File: src/rtl/emu_time_pkg.sv
// Shared widths and types for the emulation time path and the trace port that probes it.
package emu_time_pkg;

   localparam int unsigned EMU_TIME_WIDTH = 64;
   localparam int unsigned EMU_DT_WIDTH   = 32;
   localparam int unsigned EMU_DEC_WIDTH  = 32;

   typedef logic [EMU_TIME_WIDTH-1:0] emu_time_t;
   typedef logic [EMU_DT_WIDTH-1:0]   emu_dt_t;
   typedef logic [EMU_DEC_WIDTH-1:0]  emu_dec_t;

endpackage

File: src/rtl/emu_dt_min.sv
// Combinational unsigned minimum over N packed W-bit lanes, built as a log-depth compare tree.
module emu_dt_min #(
   parameter int unsigned N = 2,
   parameter int unsigned W = 32
) (
   input  logic [N*W-1:0] in_i,
   output logic [W-1:0]   min_o
);

   localparam int unsigned LEVELS = (N > 1) ? $clog2(N) : 0;
   localparam int unsigned NP     = 1 << LEVELS;

   for (genvar l = 0; l <= LEVELS; l++) begin : g_lvl
      logic [W-1:0] v [NP >> l];
      for (genvar i = 0; i < (NP >> l); i++) begin : g_node
         if (l == 0) begin : g_leaf
            if (i < N) begin : g_in
               assign v[i] = in_i[i*W +: W];
            end else begin : g_pad
               // All-ones padding never wins a minimum.
               assign v[i] = '1;
            end
         end else begin : g_min
            assign v[i] = (g_lvl[l-1].v[2*i] < g_lvl[l-1].v[2*i+1]) ?
                          g_lvl[l-1].v[2*i] : g_lvl[l-1].v[2*i+1];
         end
      end
   end

   assign min_o = g_lvl[LEVELS].v[0];

endmodule

File: src/rtl/emu_time_dec_gen.sv
// Emulated-time accumulator with saturation and a decimated sample strobe for trace capture.
// Optional stop-time clamp and emu_stopped output are enabled by defining EMU_STOP_TIME_EN.
module emu_time_dec_gen
   import emu_time_pkg::*;
#(
   parameter int unsigned TIME_WIDTH = EMU_TIME_WIDTH,
   parameter int unsigned DT_WIDTH   = EMU_DT_WIDTH,
   parameter int unsigned N_DT       = 2,
   parameter int unsigned DEC_WIDTH  = EMU_DEC_WIDTH
) (
   input  logic                     emu_clk,
   input  logic                     emu_rst_n,
   input  logic                     emu_run,
   input  logic [N_DT*DT_WIDTH-1:0] emu_dt_req,
   input  logic [DEC_WIDTH-1:0]     emu_dec_thr,
`ifdef EMU_STOP_TIME_EN
   input  logic [TIME_WIDTH-1:0]    emu_stop_time,
   output logic                     emu_stopped,
`endif
   output logic [DT_WIDTH-1:0]      emu_dt,
   output logic [TIME_WIDTH-1:0]    emu_time,
   output logic                     emu_dec_cmp,
   output logic                     emu_time_sat
);

   localparam int unsigned CW = (TIME_WIDTH > DT_WIDTH) ? TIME_WIDTH : DT_WIDTH;

   logic [TIME_WIDTH-1:0] time_q, time_d;
   logic [DEC_WIDTH-1:0]  cnt_q, cnt_d;
   logic                  cmp_q, cmp_d;
   logic                  sat_q, sat_d;
   logic [DT_WIDTH-1:0]   lane_min;
   logic                  adv;
   logic [CW:0]           sum_w;
   logic                  ovf;

   emu_dt_min #(
      .N (N_DT),
      .W (DT_WIDTH)
   ) u_dt_min (
      .in_i  (emu_dt_req),
      .min_o (lane_min)
   );

`ifdef EMU_STOP_TIME_EN
   logic [TIME_WIDTH-1:0] remain;
   logic [CW-1:0]         remain_w;
   logic [CW-1:0]         lane_w;

   always_comb begin
      emu_stopped = (time_q >= emu_stop_time);
      remain      = emu_stop_time - time_q;
      remain_w    = CW'(remain);
      lane_w      = CW'(lane_min);
      emu_dt      = lane_min;
      // Clamp so time lands exactly on the stop point and then holds.
      if (emu_stopped) begin
         emu_dt = '0;
      end else if (remain_w < lane_w) begin
         emu_dt = DT_WIDTH'(remain_w);
      end
   end
`else
   assign emu_dt = lane_min;
`endif

   always_comb begin
      adv    = emu_run && (emu_dt != '0);
      sum_w  = (CW+1)'(time_q) + (CW+1)'(emu_dt);
      ovf    = |sum_w[CW:TIME_WIDTH];
      time_d = time_q;
      cnt_d  = cnt_q;
      sat_d  = sat_q;
      cmp_d  = 1'b0;
      if (adv) begin
         if (ovf) begin
            time_d = '1;
            sat_d  = 1'b1;
         end else begin
            time_d = sum_w[TIME_WIDTH-1:0];
         end
         // >= so a threshold lowered below the running count strobes at once.
         if (cnt_q >= emu_dec_thr) begin
            cnt_d = '0;
            cmp_d = 1'b1;
         end else begin
            cnt_d = cnt_q + 1'b1;
         end
      end
   end

   always_ff @(posedge emu_clk or negedge emu_rst_n) begin
      if (!emu_rst_n) begin
         time_q <= '0;
         cnt_q  <= '0;
         cmp_q  <= 1'b0;
         sat_q  <= 1'b0;
      end else begin
         time_q <= time_d;
         cnt_q  <= cnt_d;
         cmp_q  <= cmp_d;
         sat_q  <= sat_d;
      end
   end

   assign emu_time     = time_q;
   assign emu_dec_cmp  = cmp_q;
   assign emu_time_sat = sat_q;

endmodule
File: config.mk
export PLATFORM = asap7
export DESIGN_NAME = emu_time_dec_gen
export DESIGN_NICKNAME = d
export VERILOG_FILES = /design/src/rtl/emu_time_pkg.sv /design/src/rtl/emu_dt_min.sv /design/src/rtl/emu_time_dec_gen.sv
export SDC_FILE = /design/constraint.sdc
export NUM_CORES = 1
export LEC_CHECK = 0
export ABC_AREA = 0
export BUFFER_PORTS_ARGS = -buffer_cell BUFx2_ASAP7_75t_R
export CAP_MARGIN = 25
export CELL_PAD_IN_SITES_DETAIL_PLACEMENT = 2
export CELL_PAD_IN_SITES_GLOBAL_PLACEMENT = 2
export CORE_MARGIN = 1
export CORE_UTILIZATION = 25
export CORNER = BC
export CTS_CLUSTER_DIAMETER = 5
export DETAILED_ROUTE_END_ITERATION = 10
export PLACE_DENSITY_LB_ADDON = 0.12
export SLEW_MARGIN = 30
export SYNTH_ARGS = -nofsm -noshare
export SYNTH_HDL_FRONTEND = slang
export SYNTH_SLANG_ARGS = --single-unit
File: constraint.sdc
# times in ps, capacitances in fF
create_clock -name emu_clk -period 510 [get_ports emu_clk]
set_input_delay 76.5 -clock emu_clk [delete_from_list [all_inputs] [get_ports emu_clk]]
set_output_delay 76.5 -clock emu_clk [all_outputs]
set_load 3 [all_outputs]
-- Word level (Yosys, flattened, before mapping)
Index checks and enable logic that the tools add are counted.
- input port bits: 99
- flip-flop bits (word level): 98
- logic and storage cells: 16
- output and inout bits: 98
- add/subtract/negate cells: 2
- reduce and logical (&&, ||, !) cells: 3
- $lt $le $gt $ge: 2
- mux-type cells: 5
- operator list (cell ; count):
    64-bit by 32-bit adder with 65-bit output ; 1
    32-bit 2-to-1 mux ; 2
    64-bit 2-to-1 mux ; 1
    32-bit by 1-bit adder with 32-bit output, second input constant ; 1
    32-bit greater-or-equal comparator ; 1
    32-bit less-than comparator ; 1
    32-bit nonzero test ; 1
    1-bit 2-to-1 mux ; 2
    2-bit AND reduction ; 1
    1-bit logical AND ; 1

-- Logic depth before layout (Yosys ltp)
Gate-level depths: netlist of the first run.
- depth in word-level cells: 5
- mapped depth: 25
- depth with buffers taken out: 19

-- Cells and area by module
A second synthesis of the first run with hierarchy kept.
- cell total of the unflattened synthesis: 1207
- area total of the unflattened synthesis: 150.801 µm²
- modules (own cells, without submodules) (module ; cells an instance ; area each (µm²) ; seq. area each (µm²) ; times used):
    emu_time_dec_gen ; 1006 ; 129.966 ; 37.150 ; 1
    emu_dt_min ; 201 ; 20.835 ; 0.000 ; 1

-- Least setup slack after synthesis of the first run
Ideal clock, no wire load.
- path type: input-to-reg
- start: in emu_dt_req[63]
- end: reg time_q[20] (netlist: emu_time[20])
- data arrival time: 540.7 ps
- buffers on the path: 5
- stages on the path: 24
- path slack: -46.1 ps
- library setup time: 15.4 ps
- required time: 494.6 ps
- cell sequence: XNOR2x2 AND4x1 AND4x2 AND3x1 OA21x2 OR4x2 BUFx6f BUFx12f AO21x1 BUFx2 AND2x2 FAx1 INVx1 AOI221x1 OA31x2 OR3x1 AND2x2 OA21x2 OR5x1 AND3x1 BUFx6f BUFx12f AO21x1 AOI22x1
- word-level cells in the longest chain between the ends: 4
- elaborated cells between the ends (all ways): 6
- classes of those cells: add/sub: 1; order compare: 1; mux: 2; reduce/logical: 2
- ends and longest elaborated chain (item ; line ; source):
    start: declaration ; emu_time_dec_gen.sv:14 ; input logic [N_DT*DT_WIDTH-1:0] emu_dt_req,
    32-bit less-than comparator (*) ; emu_dt_min.sv:24 ; assign v[i] = (g_lvl[l-1].v[2*i] < g_lvl[l-1].v[2*i+1]) ?
    32-bit 2-to-1 mux (*) ; emu_dt_min.sv:24 ;
    via emu_dt[0] ; emu_time_dec_gen.sv:20 ; output logic [DT_WIDTH-1:0] emu_dt,
    64-bit by 32-bit adder with 65-bit output or 32-bit nonzero test (tied branches) ; emu_time_dec_gen.sv:69, emu_time_dec_gen.sv:68 ;
    64-bit 2-to-1 mux or 1-bit logical AND (tied branches) ; emu_time_dec_gen.sv:76, emu_time_dec_gen.sv:68 ;
    end signal: assignment ; emu_time_dec_gen.sv:99 ; time_q <= time_d;
    end: declaration ; emu_time_dec_gen.sv:28 ; logic [TIME_WIDTH-1:0] time_q, time_d;
The timed path passes the listed nets; every way through them passes the cells marked *.
A chain may end at the register's enable or synchronous reset.

-- Worst setup path after layout of the first run
- start: in emu_dt_req[22]
- end: reg time_q[40] (netlist: emu_time[40])
- word-level cells in the longest chain between the ends: 4
- elaborated cells between the ends (all ways): 6
- classes of those cells: add/sub: 1; order compare: 1; mux: 2; reduce/logical: 2
- ends and longest elaborated chain (item ; line):
    32-bit less-than comparator ; emu_dt_min.sv:24
    32-bit 2-to-1 mux (*) ; emu_dt_min.sv:24
    64-bit by 32-bit adder with 65-bit output or 32-bit nonzero test (tied branches) ; emu_time_dec_gen.sv:69, emu_time_dec_gen.sv:68
    64-bit 2-to-1 mux or 1-bit logical AND (tied branches) ; emu_time_dec_gen.sv:76, emu_time_dec_gen.sv:68
Mark *: on every way between the ends. The rest lies on a longest branch, timed or not.

==> run_summary.xml, run 1 <==
<?xml version="1.0" encoding="UTF-8"?>
<metrics>
  <group name="status">
    <metric name="run_status" unit="">finished clean</metric>
  </group>
  <group name="grt">
    <metric name="busiest_layer" unit="">M2</metric>
    <metric name="gr-usage-all-layers" unit="%">9.075</metric>
    <metric name="grt_max_degree" unit="">38</metric>
    <metric name="grt_use_m4" unit="%">1.914</metric>
    <metric name="grtUsagem3" unit="%">19.77</metric>
    <metric name="grt_remaining_overflow" unit="">0</metric>
    <metric name="via_count_of_the_first_global_routing_pass" unit="">14460</metric>
    <metric name="grt_pass1_wl" unit="mm">8.575</metric>
    <metric name="grt_use_m2" unit="%">20.50</metric>
  </group>
  <group name="placement">
    <metric name="port_buffers" unit="">196</metric>
    <metric name="hpwl_detailed" unit="mm">5.034</metric>
    <metric name="dpl.cell_count" unit="">2083</metric>
    <metric name="dp_slack" unit="ps">-25.79</metric>
    <metric name="finalWeightedCongestion" unit="">0.5584</metric>
  </group>
  <group name="worst_setup_path">
    <metric name="worstSetupPathType" unit="">in2reg</metric>
    <metric name="r2r_slack" unit="ps">101</metric>
    <metric name="critical_path.slowest_cell" unit="">OR4x2_ASAP7_75t_R</metric>
    <metric name="worstSetupPathDepth" unit="">19</metric>
    <metric name="critical_path.reg2reg.startpoint" unit="">cnt_q[1]$_DFFE_PN0P_</metric>
    <metric name="critical_path_arrival" unit="ps">535</metric>
    <metric name="setup.worst_path.start" unit="">emu_dt_req[22]</metric>
    <metric name="critPathTopFamily" unit="">compound AO/OA/AOI/OAI gates</metric>
    <metric name="worst-path-max-fanout" unit="">20</metric>
    <metric name="worstPathRequired" unit="ps">550</metric>
    <metric name="critical-path-top-cell-by-count" unit="">OR4x1_ASAP7_75t_R</metric>
    <metric name="end_kind" unit="">flip-flop</metric>
    <metric name="worstPathCellList" unit="">BUFx2 &gt; XNOR2x1 &gt; OA211x2 &gt; OA211x2 &gt; NAND3x1 &gt; BUFx3 &gt; AOI211x1 &gt; OR4x2 &gt; BUFx6f &gt; AOI21x1 &gt; BUFx3 &gt; XNOR2x2 &gt; OR4x1 &gt; OR4x1 &gt; AO21x1 &gt; AO31x2 &gt; AO21x1 &gt; OR4x1 &gt; AND2x2</metric>
    <metric name="worstSetupStartpointType" unit="">primary input</metric>
    <metric name="worst-path-buf-inv" unit="">4</metric>
    <metric name="worstRegToRegCells" unit="">16</metric>
    <metric name="max_stage_delay" unit="ps">39</metric>
  </group>
  <group name="run">
    <metric name="timing.max_cap.violations" unit="">0</metric>
  </group>
  <group name="routing">
    <metric name="drt-wirelength-per-cell" unit="microns">2.777</metric>
    <metric name="m2_length" unit="mm">2.441</metric>
    <metric name="detailedRoute.firstPassIterationCount" unit="">3</metric>
    <metric name="detailedRoute.firstIterationViolations" unit="">230</metric>
    <metric name="ant_nets" unit="">0</metric>
    <metric name="m4WireLength" unit="microns">270</metric>
    <metric name="via_count" unit="">14840</metric>
    <metric name="wire_length_on_m3" unit="mm">2.995</metric>
    <metric name="via_per_inst" unit="">7.071</metric>
    <metric name="drc_errors" unit="">0</metric>
    <metric name="drt_wl_total" unit="mm">5.829</metric>
  </group>
  <group name="cts">
    <metric name="clkLatencyLatePin" unit="ps">47</metric>
    <metric name="cts_inserted_buffers" unit="">9</metric>
    <metric name="clkSinkCount" unit="">98</metric>
    <metric name="tritoncts" unit="">done</metric>
    <metric name="clk_pin_slew_worst_paths" unit="ps">16</metric>
    <metric name="cts-root-to-sink-buffers" unit="">2</metric>
    <metric name="cts_root_buf" unit="">BUFx8_ASAP7_75t_R</metric>
    <metric name="holdBufCountCts" unit="">0</metric>
    <metric name="cts.htree.levels" unit="">3</metric>
    <metric name="post_cts.resized_instances" unit="">0</metric>
    <metric name="post-cts-setup-buffer-count" unit="">0</metric>
  </group>
  <group name="synth">
    <metric name="synth_cells" unit="">1330</metric>
    <metric name="syn_area" unit="sq um">164.3</metric>
    <metric name="synthArstFlopShare" unit="%">100.0</metric>
    <metric name="ys_seq_elements" unit="">98</metric>
    <metric name="post_synth.cell_area_avg" unit="sq um">0.1235</metric>
    <metric name="yosysWarningCount" unit="">1</metric>
    <metric name="synthFlopType" unit="">DFFASRHQNx1_ASAP7_75t_R</metric>
    <metric name="seq_total_area_yosys" unit="%">22.61</metric>
    <metric name="synth.distinct_cells" unit="">52</metric>
  </group>
  <group name="die">
    <metric name="dieArea" unit="sq um">763.6</metric>
    <metric name="horizontal_extent_of_the_die" unit="microns">27.63</metric>
    <metric name="ioPinCount" unit="">197</metric>
    <metric name="initial_core_util" unit="%">25.29</metric>
    <metric name="die_h" unit="microns">27.63</metric>
    <metric name="core_area" unit="sq um">649.6</metric>
    <metric name="rows" unit="">94</metric>
  </group>
  <group name="worst_hold_path">
    <metric name="holdCritStartpoint" unit="">emu_time[28]$_DFFE_PN0P_</metric>
    <metric name="hp-class" unit="">reg2reg</metric>
    <metric name="min_delay_path_depth" unit="">1</metric>
  </group>
  <group name="cells_and_area">
    <metric name="final_cell_count_no_fill" unit="">2099</metric>
    <metric name="syn_to_final_growth" unit="%">29.42</metric>
    <metric name="final_nets" unit="">1958</metric>
    <metric name="fraction_of_layout_cells_with_a_size_suffix_above_1" unit="%">49.81</metric>
    <metric name="antennaDiodeCount" unit="">0</metric>
  </group>
  <group name="timing">
    <metric name="fmax" unit="GHz">2.020</metric>
    <metric name="setup_violations" unit="">0</metric>
    <metric name="timing.final.max_slew_violations" unit="">0</metric>
    <metric name="timing_hold_violations_final" unit="">0</metric>
    <metric name="min_tclk_post_route" unit="ps">495.1</metric>
    <metric name="slew-limit-headroom" unit="%">46.28</metric>
    <metric name="rsz_0062_raised_after_global_routing" unit="">false</metric>
    <metric name="final.setup_skew" unit="ps">4.739</metric>
    <metric name="hold_ws" unit="ps">40.08</metric>
    <metric name="final_critical_path_setup_slack" unit="ps">14.92</metric>
    <metric name="timing_worst_slew_pin_value" unit="ps">171.9</metric>
    <metric name="final_min_period_over_clock_period" unit="%">97.07</metric>
  </group>
  <group name="power_and_ir_drop">
    <metric name="cellInternalPower" unit="mW">1.450</metric>
    <metric name="total_power" unit="mW">2.626</metric>
    <metric name="peak_ir_drop_on_the_vdd_network" unit="V">0.002584</metric>
    <metric name="clockPowerShare" unit="%">8.4</metric>
    <metric name="power.switching" unit="mW">1.176</metric>
    <metric name="power.static_leakage" unit="nW">135.0</metric>
    <metric name="power.switching_fraction" unit="%">44.77</metric>
    <metric name="power_density_over_the_cells" unit="nW/um^2">12350</metric>
    <metric name="combinationalPowerShare" unit="%">72.5</metric>
    <metric name="power.share.sequential" unit="%">19.1</metric>
  </group>
</metrics>
==> final timing paths <==
kind	endpoint
min	emu_time[28]$_DFFE_PN0P_
max reg2reg	cnt_q[18]$_DFFE_PN0P_
min reg2reg	emu_time[28]$_DFFE_PN0P_
max	emu_time[40]$_DFFE_PN0P_
max in group asynchronous	emu_time[42]$_DFFE_PN0P_
min in group asynchronous	cnt_q[1]$_DFFE_PN0P_
==> state kept, by name (all words and copies together), names as in the netlist <==
signal	cells
emu_time	64
cnt_q	32
emu_time_sat	1
emu_dec_cmp	1
==> layout make-up <==
class / instances / area [sq um]
fillers: 3952 / 437.0
multi-input cells: 1029 / 114.9
repair buffers: 486 / 40.94
flip-flops and latches: 98 / 37.15
well taps: 236 / 6.882
inverters: 136 / 6.138
tie cells: 98 / 4.287
clock buffers: 11 / 1.823
clock inverters: 5 / 0.4666
==> cells by family (layout without fill, tap and decap cells) <==
logic type | Yosys count | count (layout) | synth area share, %
compound gates | 355 | 355 | 25.95
buf+inv | 202 | 638 | 7.437
other cells | 1 | 98 | 0.02662
fa+ha+maj | 37 | 37 | 3.000
xor+xnor | 103 | 103 | 10.11
simple gates | 534 | 534 | 30.87
flops | 98 | 98 | 22.61
==> Yosys cell counts (2+ instances only) <==
master	instances	area [sq um]
AND2x2_ASAP7_75t_R	75	6.561
AND3x1_ASAP7_75t_R	42	3.674
AND4x1_ASAP7_75t_R	14	1.429
AND4x2_ASAP7_75t_R	4	0.4666
AND5x1_ASAP7_75t_R	34	3.966
AO211x2_ASAP7_75t_R	7	1.633
AO21x1_ASAP7_75t_R	70	6.124
AO21x2_ASAP7_75t_R	2	0.2041
AO221x1_ASAP7_75t_R	5	0.7290
AO22x1_ASAP7_75t_R	13	1.706
AO31x2_ASAP7_75t_R	6	1.400
AO32x1_ASAP7_75t_R	2	0.2333
AOI211x1_ASAP7_75t_R	10	1.750
AOI21x1_ASAP7_75t_R	35	4.082
AOI221x1_ASAP7_75t_R	4	0.8165
AOI22x1_ASAP7_75t_R	22	3.208
BUFx12f_ASAP7_75t_R	2	0.5249
BUFx2_ASAP7_75t_R	37	2.697
BUFx3_ASAP7_75t_R	17	1.487
BUFx4f_ASAP7_75t_R	3	0.3499
BUFx6f_ASAP7_75t_R	7	1.021
DFFASRHQNx1_ASAP7_75t_R	98	37.15
INVx1_ASAP7_75t_R	126	5.511
INVx2_ASAP7_75t_R	8	0.4666
MAJx2_ASAP7_75t_R	36	4.724
NAND2x1_ASAP7_75t_R	99	8.661
NAND2x2_ASAP7_75t_R	2	0.2916
NAND3x1_ASAP7_75t_R	4	0.6415
NOR2x1_ASAP7_75t_R	37	3.237
NOR3x1_ASAP7_75t_R	7	1.123
OA211x2_ASAP7_75t_R	26	3.033
OA21x2_ASAP7_75t_R	80	8.165
OA22x2_ASAP7_75t_R	15	2.187
OAI21x1_ASAP7_75t_R	45	5.249
OAI22x1_ASAP7_75t_R	9	1.312
OR2x2_ASAP7_75t_R	60	5.249
OR3x1_ASAP7_75t_R	69	6.036
OR4x1_ASAP7_75t_R	65	6.634
OR5x1_ASAP7_75t_R	20	2.333
XNOR2x1_ASAP7_75t_R	6	1.050
XNOR2x2_ASAP7_75t_R	81	12.99
XOR2x2_ASAP7_75t_R	16	2.566
==> power groups by stage <==
stage / clock network [mW] / registers (mW) / logic (mW)
2_1_floorplan: 0 / 0.462 / 1.39
3_3_place_gp: 0 / 0.506 / 1.91
3_5_place_dp: 0 / 0.507 / 1.92
4_1_cts: 0.223 / 0.503 / 1.92
5_1_grt: 0.231 / 0.511 / 1.99
6_report: 0.219 / 0.502 / 1.90
==> cells in the final DEF, fill, tap and decap left out, types with 60 or more instances in the layout <==
master                   instances
BUFx3_ASAP7_75t_R              268
DFFASRHQNx1_ASAP7_75t_R         98
XNOR2x2_ASAP7_75t_R             81
OR2x2_ASAP7_75t_R               60
NAND2x1_ASAP7_75t_R             99
TIEHIx1_ASAP7_75t_R             98
OR4x1_ASAP7_75t_R               65
AND2x2_ASAP7_75t_R              74
OA21x2_ASAP7_75t_R              80
INVx1_ASAP7_75t_R              126
BUFx2_ASAP7_75t_R              197
AO21x1_ASAP7_75t_R              70
OR3x1_ASAP7_75t_R               69
==> metal layers <==
layer | share of wire (%) | vias up
M7 | 0 | -
M4 | 4.6 | 113
M2 | 42 | 8576
M1 | - | 5719
M6 | 0 | 0
M3 | 51 | 432
M5 | 2.1 | 2
==> stage by stage <==
stage	setup TNS (ps)	util, %	area, sq um
detailed placement	-1220	32.38	210.3
CTS	0	32.73	212.6
finish	0	32.73	212.6
global placement	-953.3	32.38	210.3
floorplan	-850.3	-	168.7
global route	0	32.73	212.6
No activity file was read; power rests on OpenSTA's default activity.
==> inputs of run 2 (changes only) <==
--- a/config.mk
+++ b/config.mk
@@ -5,7 +5,7 @@
 export SDC_FILE = /design/constraint.sdc
 export NUM_CORES = 1
 export LEC_CHECK = 0
-export ABC_AREA = 0
+export ABC_AREA = 1
 export BUFFER_PORTS_ARGS = -buffer_cell BUFx2_ASAP7_75t_R
 export CAP_MARGIN = 25
 export CELL_PAD_IN_SITES_DETAIL_PLACEMENT = 2
==> run_summary.xml, run 2 <==
<?xml version="1.0" encoding="UTF-8"?>
<metrics>
  <group name="status">
    <metric name="run_status" unit="">finished clean</metric>
  </group>
  <group name="routing">
    <metric name="via_per_inst" unit="">6.774</metric>
    <metric name="detailedRoute.firstIterationViolations" unit="">215</metric>
    <metric name="drc_errors" unit="">0</metric>
    <metric name="ant_nets" unit="">0</metric>
    <metric name="drt-wirelength-per-cell" unit="microns">2.751</metric>
    <metric name="detailedRoute.firstPassIterationCount" unit="">3</metric>
    <metric name="drt_wl_total" unit="mm">7.387</metric>
    <metric name="via_count" unit="">18190</metric>
  </group>
  <group name="timing">
    <metric name="timing_worst_slew_pin_value" unit="ps">187.4</metric>
    <metric name="timing.final.max_slew_violations" unit="">0</metric>
    <metric name="final_min_period_over_clock_period" unit="%">94.60</metric>
    <metric name="timing_hold_violations_final" unit="">0</metric>
    <metric name="final_critical_path_setup_slack" unit="ps">27.55</metric>
    <metric name="slew-limit-headroom" unit="%">41.42</metric>
    <metric name="hold_ws" unit="ps">38.64</metric>
    <metric name="setup_violations" unit="">0</metric>
    <metric name="setup_total_negative_slack" unit="ps">0</metric>
    <metric name="rsz_0062_raised_after_global_routing" unit="">false</metric>
    <metric name="final.setup_skew" unit="ps">6.481</metric>
    <metric name="min_tclk_post_route" unit="ps">482.4</metric>
    <metric name="fmax" unit="GHz">2.073</metric>
  </group>
  <group name="cts">
    <metric name="post-cts-setup-buffer-count" unit="">0</metric>
    <metric name="cts-root-to-sink-buffers" unit="">2</metric>
    <metric name="cts_inserted_buffers" unit="">9</metric>
    <metric name="cts_root_buf" unit="">BUFx8_ASAP7_75t_R</metric>
    <metric name="clkSinkCount" unit="">98</metric>
    <metric name="post_cts.resized_instances" unit="">0</metric>
    <metric name="clkLatencyLatePin" unit="ps">50</metric>
    <metric name="clk_pin_slew_worst_paths" unit="ps">16</metric>
    <metric name="holdBufCountCts" unit="">0</metric>
    <metric name="cts.htree.levels" unit="">3</metric>
    <metric name="tritoncts" unit="">done</metric>
  </group>
  <group name="synth">
    <metric name="seq_total_area_yosys" unit="%">17.67</metric>
    <metric name="post-synth-top-count-cell" unit="">NAND2x1_ASAP7_75t_R</metric>
    <metric name="post_synth.cell_area_avg" unit="sq um">0.1089</metric>
    <metric name="synth_common_cells" unit="">NAND2x1_ASAP7_75t_R, INVx1_ASAP7_75t_R, NOR2x1_ASAP7_75t_R</metric>
    <metric name="syn_area" unit="sq um">210.2</metric>
    <metric name="post-synth-top-area-cell" unit="">DFFASRHQNx1_ASAP7_75t_R</metric>
    <metric name="synthArstFlopShare" unit="%">100.0</metric>
    <metric name="yosysWarningCount" unit="">1</metric>
    <metric name="synth.distinct_cells" unit="">40</metric>
    <metric name="netlist.area_leader.share" unit="%">17.67</metric>
    <metric name="netlist_top_cells_area" unit="">DFFASRHQNx1_ASAP7_75t_R, NAND2x1_ASAP7_75t_R, NOR2x1_ASAP7_75t_R, AOI21x1_ASAP7_75t_R, OAI21x1_ASAP7_75t_R</metric>
    <metric name="synth_cells" unit="">1930</metric>
    <metric name="ys_seq_elements" unit="">98</metric>
    <metric name="synthFlopType" unit="">DFFASRHQNx1_ASAP7_75t_R</metric>
  </group>
  <group name="worst_setup_path">
    <metric name="max_stage_delay" unit="ps">23</metric>
    <metric name="critical_path_arrival" unit="ps">516</metric>
    <metric name="critical_path.reg2reg.startpoint" unit="">cnt_q[1]$_DFFE_PN0P_</metric>
    <metric name="worstSetupPathType" unit="">in2reg</metric>
    <metric name="worst-path-max-fanout" unit="">15</metric>
    <metric name="worstSetupStartpointType" unit="">primary input</metric>
    <metric name="worst-path-buf-inv" unit="">9</metric>
    <metric name="worstRegToRegCells" unit="">14</metric>
    <metric name="critPathTopFamily" unit="">simple AND/OR/NAND/NOR gates</metric>
    <metric name="end_kind" unit="">flip-flop</metric>
    <metric name="r2r_slack" unit="ps">162</metric>
    <metric name="worst_r2r_endpoint" unit="">cnt_q[31]$_DFFE_PN0P_</metric>
    <metric name="worstPathRequired" unit="ps">543</metric>
    <metric name="critical_path.slowest_cell" unit="">BUFx6f_ASAP7_75t_R</metric>
    <metric name="critical-path-top-cell-by-count" unit="">NAND2x1_ASAP7_75t_R</metric>
  </group>
  <group name="cells_and_area">
    <metric name="final_nets" unit="">2512</metric>
    <metric name="fraction_of_layout_cells_with_a_size_suffix_above_1" unit="%">25.78</metric>
    <metric name="most_common_cell_after_layout_fill_and_taps_aside" unit="">NAND2x1_ASAP7_75t_R</metric>
    <metric name="syn_to_final_growth" unit="%">22.29</metric>
    <metric name="largest_reg_flops" unit="">64</metric>
    <metric name="multiInputGateArea" unit="sq um">154.7</metric>
    <metric name="finish.utilization" unit="%">30.74</metric>
    <metric name="fillCellCount" unit="">5134</metric>
    <metric name="mostFrequentLayoutCells" unit="">NAND2x1_ASAP7_75t_R, INVx1_ASAP7_75t_R, NOR2x1_ASAP7_75t_R, AOI21x1_ASAP7_75t_R, BUFx3_ASAP7_75t_R</metric>
    <metric name="final-seq-area" unit="sq um">37.15</metric>
    <metric name="antennaDiodeCount" unit="">0</metric>
  </group>
  <group name="die">
    <metric name="initial_core_util" unit="%">25.14</metric>
    <metric name="dieArea" unit="sq um">960.8</metric>
    <metric name="horizontal_extent_of_the_die" unit="microns">31.00</metric>
    <metric name="ioPinCount" unit="">197</metric>
    <metric name="core_area" unit="sq um">836.2</metric>
    <metric name="rows" unit="">107</metric>
    <metric name="die_h" unit="microns">31.00</metric>
  </group>
  <group name="placement">
    <metric name="port_buffers" unit="">196</metric>
    <metric name="dp_slack" unit="ps">-19.04</metric>
    <metric name="hpwl_detailed" unit="mm">6.585</metric>
    <metric name="finalWeightedCongestion" unit="">0.6168</metric>
  </group>
  <group name="worst_hold_path">
    <metric name="holdCritStartpoint" unit="">emu_time_sat$_DFFE_PN0P_</metric>
    <metric name="hp-class" unit="">reg2reg</metric>
    <metric name="min_delay_path_depth" unit="">1</metric>
    <metric name="min_delay_worst_endpoint" unit="">emu_time_sat$_DFFE_PN0P_</metric>
  </group>
  <group name="run">
    <metric name="timing.max_cap.violations" unit="">0</metric>
  </group>
  <group name="grt">
    <metric name="grt_pass1_wl" unit="mm">10.90</metric>
    <metric name="grt_max_degree" unit="">53</metric>
    <metric name="grt_remaining_overflow" unit="">0</metric>
    <metric name="gr-usage-all-layers" unit="%">9.251</metric>
    <metric name="via_count_of_the_first_global_routing_pass" unit="">17980</metric>
  </group>
  <group name="power_and_ir_drop">
    <metric name="power_density_over_the_cells" unit="nW/um^2">10880</metric>
    <metric name="peak_ir_drop_on_the_vdd_network" unit="V">0.002521</metric>
    <metric name="power.static_leakage" unit="nW">152.9</metric>
  </group>
</metrics>
==> run 2: logic make-up after synthesis <==
| kind of cell | synth area share (%) |
|---|---|
| simple gates | 40.38 |
| buf+inv | 8.712 |
| compound gates | 27.82 |
| other cells | 0.02081 |
| xor+xnor | 4.925 |
| fa+ha+maj | 0.4717 |
| flops | 17.67 |
==> run 2: report_power, final <==
group	total [mW]	internal (mW)	leakage (nW)	switching, mW
Sequential	0.426	0.321	10.7	0.105
Combinational	2.14	0.839	140	1.30
Clock	0.233	0.0999	2.08	0.133
==> run 2: layout make-up <==
cell class	count	share of cell area [%]
inverters	315	5.377
flip-flops and latches	98	14.45
clock buffers	10	0.6807
repair buffers	426	14.09
multi-input cells	1464	60.18
well taps	268	3.040
tie cells	98	1.668
clock inverters	6	0.5105
==> run 2: worst max-delay path by stage <==
stage                        start                  endpoint  slack (ps)  depth (start not counted)
finish              emu_dt_req[63]  emu_time[43]$_DFFE_PN0P_          28                         25
global route        emu_dt_req[63]  emu_time[47]$_DFFE_PN0P_           9                         25
CTS                 emu_dt_req[63]  emu_time[43]$_DFFE_PN0P_          33                         25
detailed placement  emu_dt_req[63]  emu_time[43]$_DFFE_PN0P_         -19                         25
global placement    emu_dt_req[30]  emu_time[43]$_DFFE_PN0P_         -18                         25
floorplan           emu_dt_req[59]   emu_time[3]$_DFFE_PN0P_           7                         26
==> run 2: through the flow <==
step                      area [sq um]  std cells  power, mW
after global routing             257.0       2685      2.924
after CTS                        257.0       2685      2.825
after floorplan                  214.4       2027      1.977
after detailed placement         254.0       2669      2.585
final                            257.0       2685      2.795
after global placement           254.0       2669      2.574
==> run 2: per-layer routing <==
| layer | track usage (%) | share of wire [%] | up-vias | wire [microns] |
|---|---|---|---|---|
| M1 | - | - | 7076 | - |
| M2 | 21.51 | 43 | 10410 | 3141 |
| M3 | 19.91 | 51 | 569 | 3765 |
| M4 | 1.774 | 4.5 | 122 | 332 |
| M5 | 1.149 | 1.6 | 6 | 120 |
| M6 | 0 | 0.014 | 6 | 1 |
| M7 | 0.2712 | 0.34 | - | 25 |
==> inputs of run 3 (changes only) <==
==> constraint.sdc (replaced) <==
# times in ps, capacitances in fF
create_clock -name emu_clk -period 500 [get_ports emu_clk]
set_input_delay 75 -clock emu_clk [delete_from_list [all_inputs] [get_ports emu_clk]]
set_output_delay 75 -clock emu_clk [all_outputs]
set_load 3 [all_outputs]
==> run_summary.xml, run 3 (synthesized netlist as in run 2, its figures left out) <==
<?xml version="1.0" encoding="UTF-8"?>
<metrics>
  <group name="timing">
    <metric name="slew-limit-headroom" unit="%">53.41</metric>
    <metric name="timing_hold_violations_final" unit="">0</metric>
    <metric name="timing.final.max_slew_violations" unit="">0</metric>
    <metric name="final.setup_skew" unit="ps">4.946</metric>
    <metric name="timing_worst_slew_pin_value" unit="ps">149.1</metric>
    <metric name="setup_violations" unit="">0</metric>
    <metric name="rsz_0062_raised_after_global_routing" unit="">false</metric>
    <metric name="setup_total_negative_slack" unit="ps">0</metric>
    <metric name="fmax" unit="GHz">2.105</metric>
    <metric name="hold_ws" unit="ps">29.83</metric>
    <metric name="final_min_period_over_clock_period" unit="%">95.03</metric>
    <metric name="final_critical_path_setup_slack" unit="ps">24.83</metric>
    <metric name="min_tclk_post_route" unit="ps">475.2</metric>
  </group>
  <group name="routing">
    <metric name="detailedRoute.firstPassIterationCount" unit="">4</metric>
    <metric name="via_per_inst" unit="">6.631</metric>
    <metric name="detailedRoute.firstIterationViolations" unit="">243</metric>
    <metric name="drt-wirelength-per-cell" unit="microns">2.640</metric>
    <metric name="ant_nets" unit="">0</metric>
    <metric name="drc_errors" unit="">0</metric>
    <metric name="drt_wl_total" unit="mm">7.328</metric>
    <metric name="via_count" unit="">18410</metric>
    <metric name="m2_length" unit="mm">3.139</metric>
    <metric name="wire_length_on_m3" unit="mm">3.767</metric>
    <metric name="m4WireLength" unit="microns">309</metric>
  </group>
  <group name="worst_setup_path">
    <metric name="max_stage_delay" unit="ps">37</metric>
    <metric name="critical_path_arrival" unit="ps">509</metric>
    <metric name="end_kind" unit="">flip-flop</metric>
    <metric name="worstSetupPathType" unit="">in2reg</metric>
    <metric name="worst-path-max-fanout" unit="">20</metric>
    <metric name="r2r_slack" unit="ps">152</metric>
    <metric name="worstPathRequired" unit="ps">534</metric>
    <metric name="critical_path.slowest_cell" unit="">BUFx3_ASAP7_75t_R</metric>
    <metric name="worstSetupStartpointType" unit="">primary input</metric>
    <metric name="critical-path-top-cell-by-count" unit="">NAND2x1_ASAP7_75t_R</metric>
    <metric name="worstPathCellList" unit="">BUFx2 &gt; XNOR2x2 &gt; NAND2x1 &gt; INVx1 &gt; NAND2x1 &gt; INVx1 &gt; NAND2x1 &gt; NOR2x1 &gt; OAI21x1 &gt; BUFx6f &gt; BUFx6f &gt; AOI21x1 &gt; INVx1 &gt; NAND2x1 &gt; NOR2x1 &gt; NAND2x1 &gt; NOR2x1 &gt; NAND2x1 &gt; OAI21x1 &gt; BUFx3 &gt; BUFx3 &gt; NOR2x1 &gt; AOI22x1</metric>
  </group>
  <group name="cells_and_area">
    <metric name="finish.utilization" unit="%">31.70</metric>
    <metric name="most_common_cell_after_layout_fill_and_taps_aside" unit="">NAND2x1_ASAP7_75t_R</metric>
    <metric name="syn_to_final_growth" unit="%">26.12</metric>
    <metric name="final_nets" unit="">2604</metric>
    <metric name="largest_reg_flops" unit="">64</metric>
    <metric name="fillCellCount" unit="">5194</metric>
    <metric name="final-seq-area" unit="sq um">37.15</metric>
    <metric name="mostFrequentLayoutCells" unit="">NAND2x1_ASAP7_75t_R, INVx1_ASAP7_75t_R, NOR2x1_ASAP7_75t_R, BUFx3_ASAP7_75t_R, AOI21x1_ASAP7_75t_R</metric>
    <metric name="fraction_of_layout_cells_with_a_size_suffix_above_1" unit="%">28.51</metric>
    <metric name="multiInputGateArea" unit="sq um">154.8</metric>
    <metric name="post-route-cell-area" unit="sq um">265.1</metric>
    <metric name="antennaDiodeCount" unit="">0</metric>
  </group>
  <group name="cts">
    <metric name="holdBufCountCts" unit="">0</metric>
    <metric name="tritoncts" unit="">done</metric>
    <metric name="clkSinkCount" unit="">98</metric>
    <metric name="post-cts-setup-buffer-count" unit="">0</metric>
    <metric name="cts_root_buf" unit="">BUFx8_ASAP7_75t_R</metric>
    <metric name="cts-root-to-sink-buffers" unit="">2</metric>
    <metric name="clkLatencyLatePin" unit="ps">49</metric>
    <metric name="cts_inserted_buffers" unit="">9</metric>
    <metric name="clk_pin_slew_worst_paths" unit="ps">16</metric>
    <metric name="cts.htree.levels" unit="">3</metric>
    <metric name="post_cts.resized_instances" unit="">0</metric>
  </group>
  <group name="die">
    <metric name="ioPinCount" unit="">197</metric>
    <metric name="horizontal_extent_of_the_die" unit="microns">31.00</metric>
    <metric name="dieArea" unit="sq um">960.8</metric>
    <metric name="rows" unit="">107</metric>
    <metric name="die_h" unit="microns">31.00</metric>
    <metric name="initial_core_util" unit="%">25.14</metric>
    <metric name="core_area" unit="sq um">836.2</metric>
  </group>
  <group name="worst_hold_path">
    <metric name="hp-class" unit="">in2async</metric>
  </group>
  <group name="grt">
    <metric name="grt_remaining_overflow" unit="">0</metric>
    <metric name="gr-usage-all-layers" unit="%">9.184</metric>
    <metric name="via_count_of_the_first_global_routing_pass" unit="">18300</metric>
    <metric name="grt_max_degree" unit="">99</metric>
    <metric name="grt_pass1_wl" unit="mm">10.84</metric>
  </group>
  <group name="placement">
    <metric name="port_buffers" unit="">196</metric>
    <metric name="placement.cell_area" unit="sq um">262.1</metric>
    <metric name="finalWeightedCongestion" unit="">0.5984</metric>
    <metric name="hpwl_detailed" unit="mm">6.528</metric>
    <metric name="dp_slack" unit="ps">-17.73</metric>
  </group>
  <group name="run">
    <metric name="timing.max_cap.violations" unit="">0</metric>
  </group>
  <group name="power_and_ir_drop">
    <metric name="peak_ir_drop_on_the_vdd_network" unit="V">0.002762</metric>
    <metric name="power.static_leakage" unit="nW">161.7</metric>
    <metric name="power_density_over_the_cells" unit="nW/um^2">11180</metric>
  </group>
  <group name="status">
    <metric name="run_status" unit="">finished clean</metric>
  </group>
</metrics>
-- run 3: cell count changes in the layout (fill, tap and decap cells not counted), moves of 2 or more --
cell                      delta
BUFx16f_ASAP7_75t_R          +2
BUFx3_ASAP7_75t_R           +87
BUFx6f_ASAP7_75t_R           +3
CKINVDCx6p67_ASAP7_75t_R     -2
-- run 3: report_power, final --
group | total [mW] | switching, mW | internal (mW)
sequential | 0.433 | 0.105 | 0.328
combinational | 2.31 | 1.35 | 0.966
clock | 0.219 | 0.128 | 0.0909
-- run 3: final timing paths --
check | start | end | depth (start not counted)
worst max-delay path | emu_dt_req[30] | emu_time[12]$_DFFE_PN0P_ | 23
worst min-delay path | emu_rst_n | cnt_q[3]$_DFFE_PN0P_ | 2
worst max register to register | cnt_q[1]$_DFFE_PN0P_ | cnt_q[31]$_DFFE_PN0P_ | 14
worst min register to register | emu_time_sat$_DFFE_PN0P_ | emu_time_sat$_DFFE_PN0P_ | 1
max in group asynchronous | emu_rst_n | emu_time[25]$_DFFE_PN0P_ | 4
min in group emu_clk | emu_time_sat$_DFFE_PN0P_ | emu_time_sat$_DFFE_PN0P_ | 1
-- run 3: area by class of cell --
type,instances,area share [%]
clock buffer,9,0.5940
clock inverter,6,0.3025
inverter,315,5.214
multi-input combinational,1464,58.37
sequential,98,14.01
tap,268,2.948
tie,98,1.617
timing repair buffer,518,16.94
-- run 3: routing by layer --
metal / vias to the layer above / GRT usage, % / share of wire, %
M7: - / 0 / 0
M5: 0 / 1.037 / 1.5
M3: 533 / 19.99 / 51
M6: 0 / 0 / 0
M2: 10500 / 21.34 / 43
M1: 7260 / - / -
M4: 119 / 1.790 / 4.2
-- run 3: critical path, delay by kind of cell --
| kind | cells | cell delay (ps) |
|---|---|---|
| compound gates | 4 | 63 |
| xor+xnor | 1 | 25 |
| buf+inv | 8 | 158 |
| simple gates | 10 | 148 |
-- run 3: metrics by stage --
| step | instances | total power, mW |
|---|---|---|
| 2_1_floorplan | 2027 | 2.017 |
| 3_3_place_gp | 2759 | 2.758 |
| 3_5_place_dp | 2759 | 2.769 |
| 4_1_cts | 2774 | 2.993 |
| 5_1_grt | 2776 | 3.102 |
| 6_report | 2776 | 2.964 |
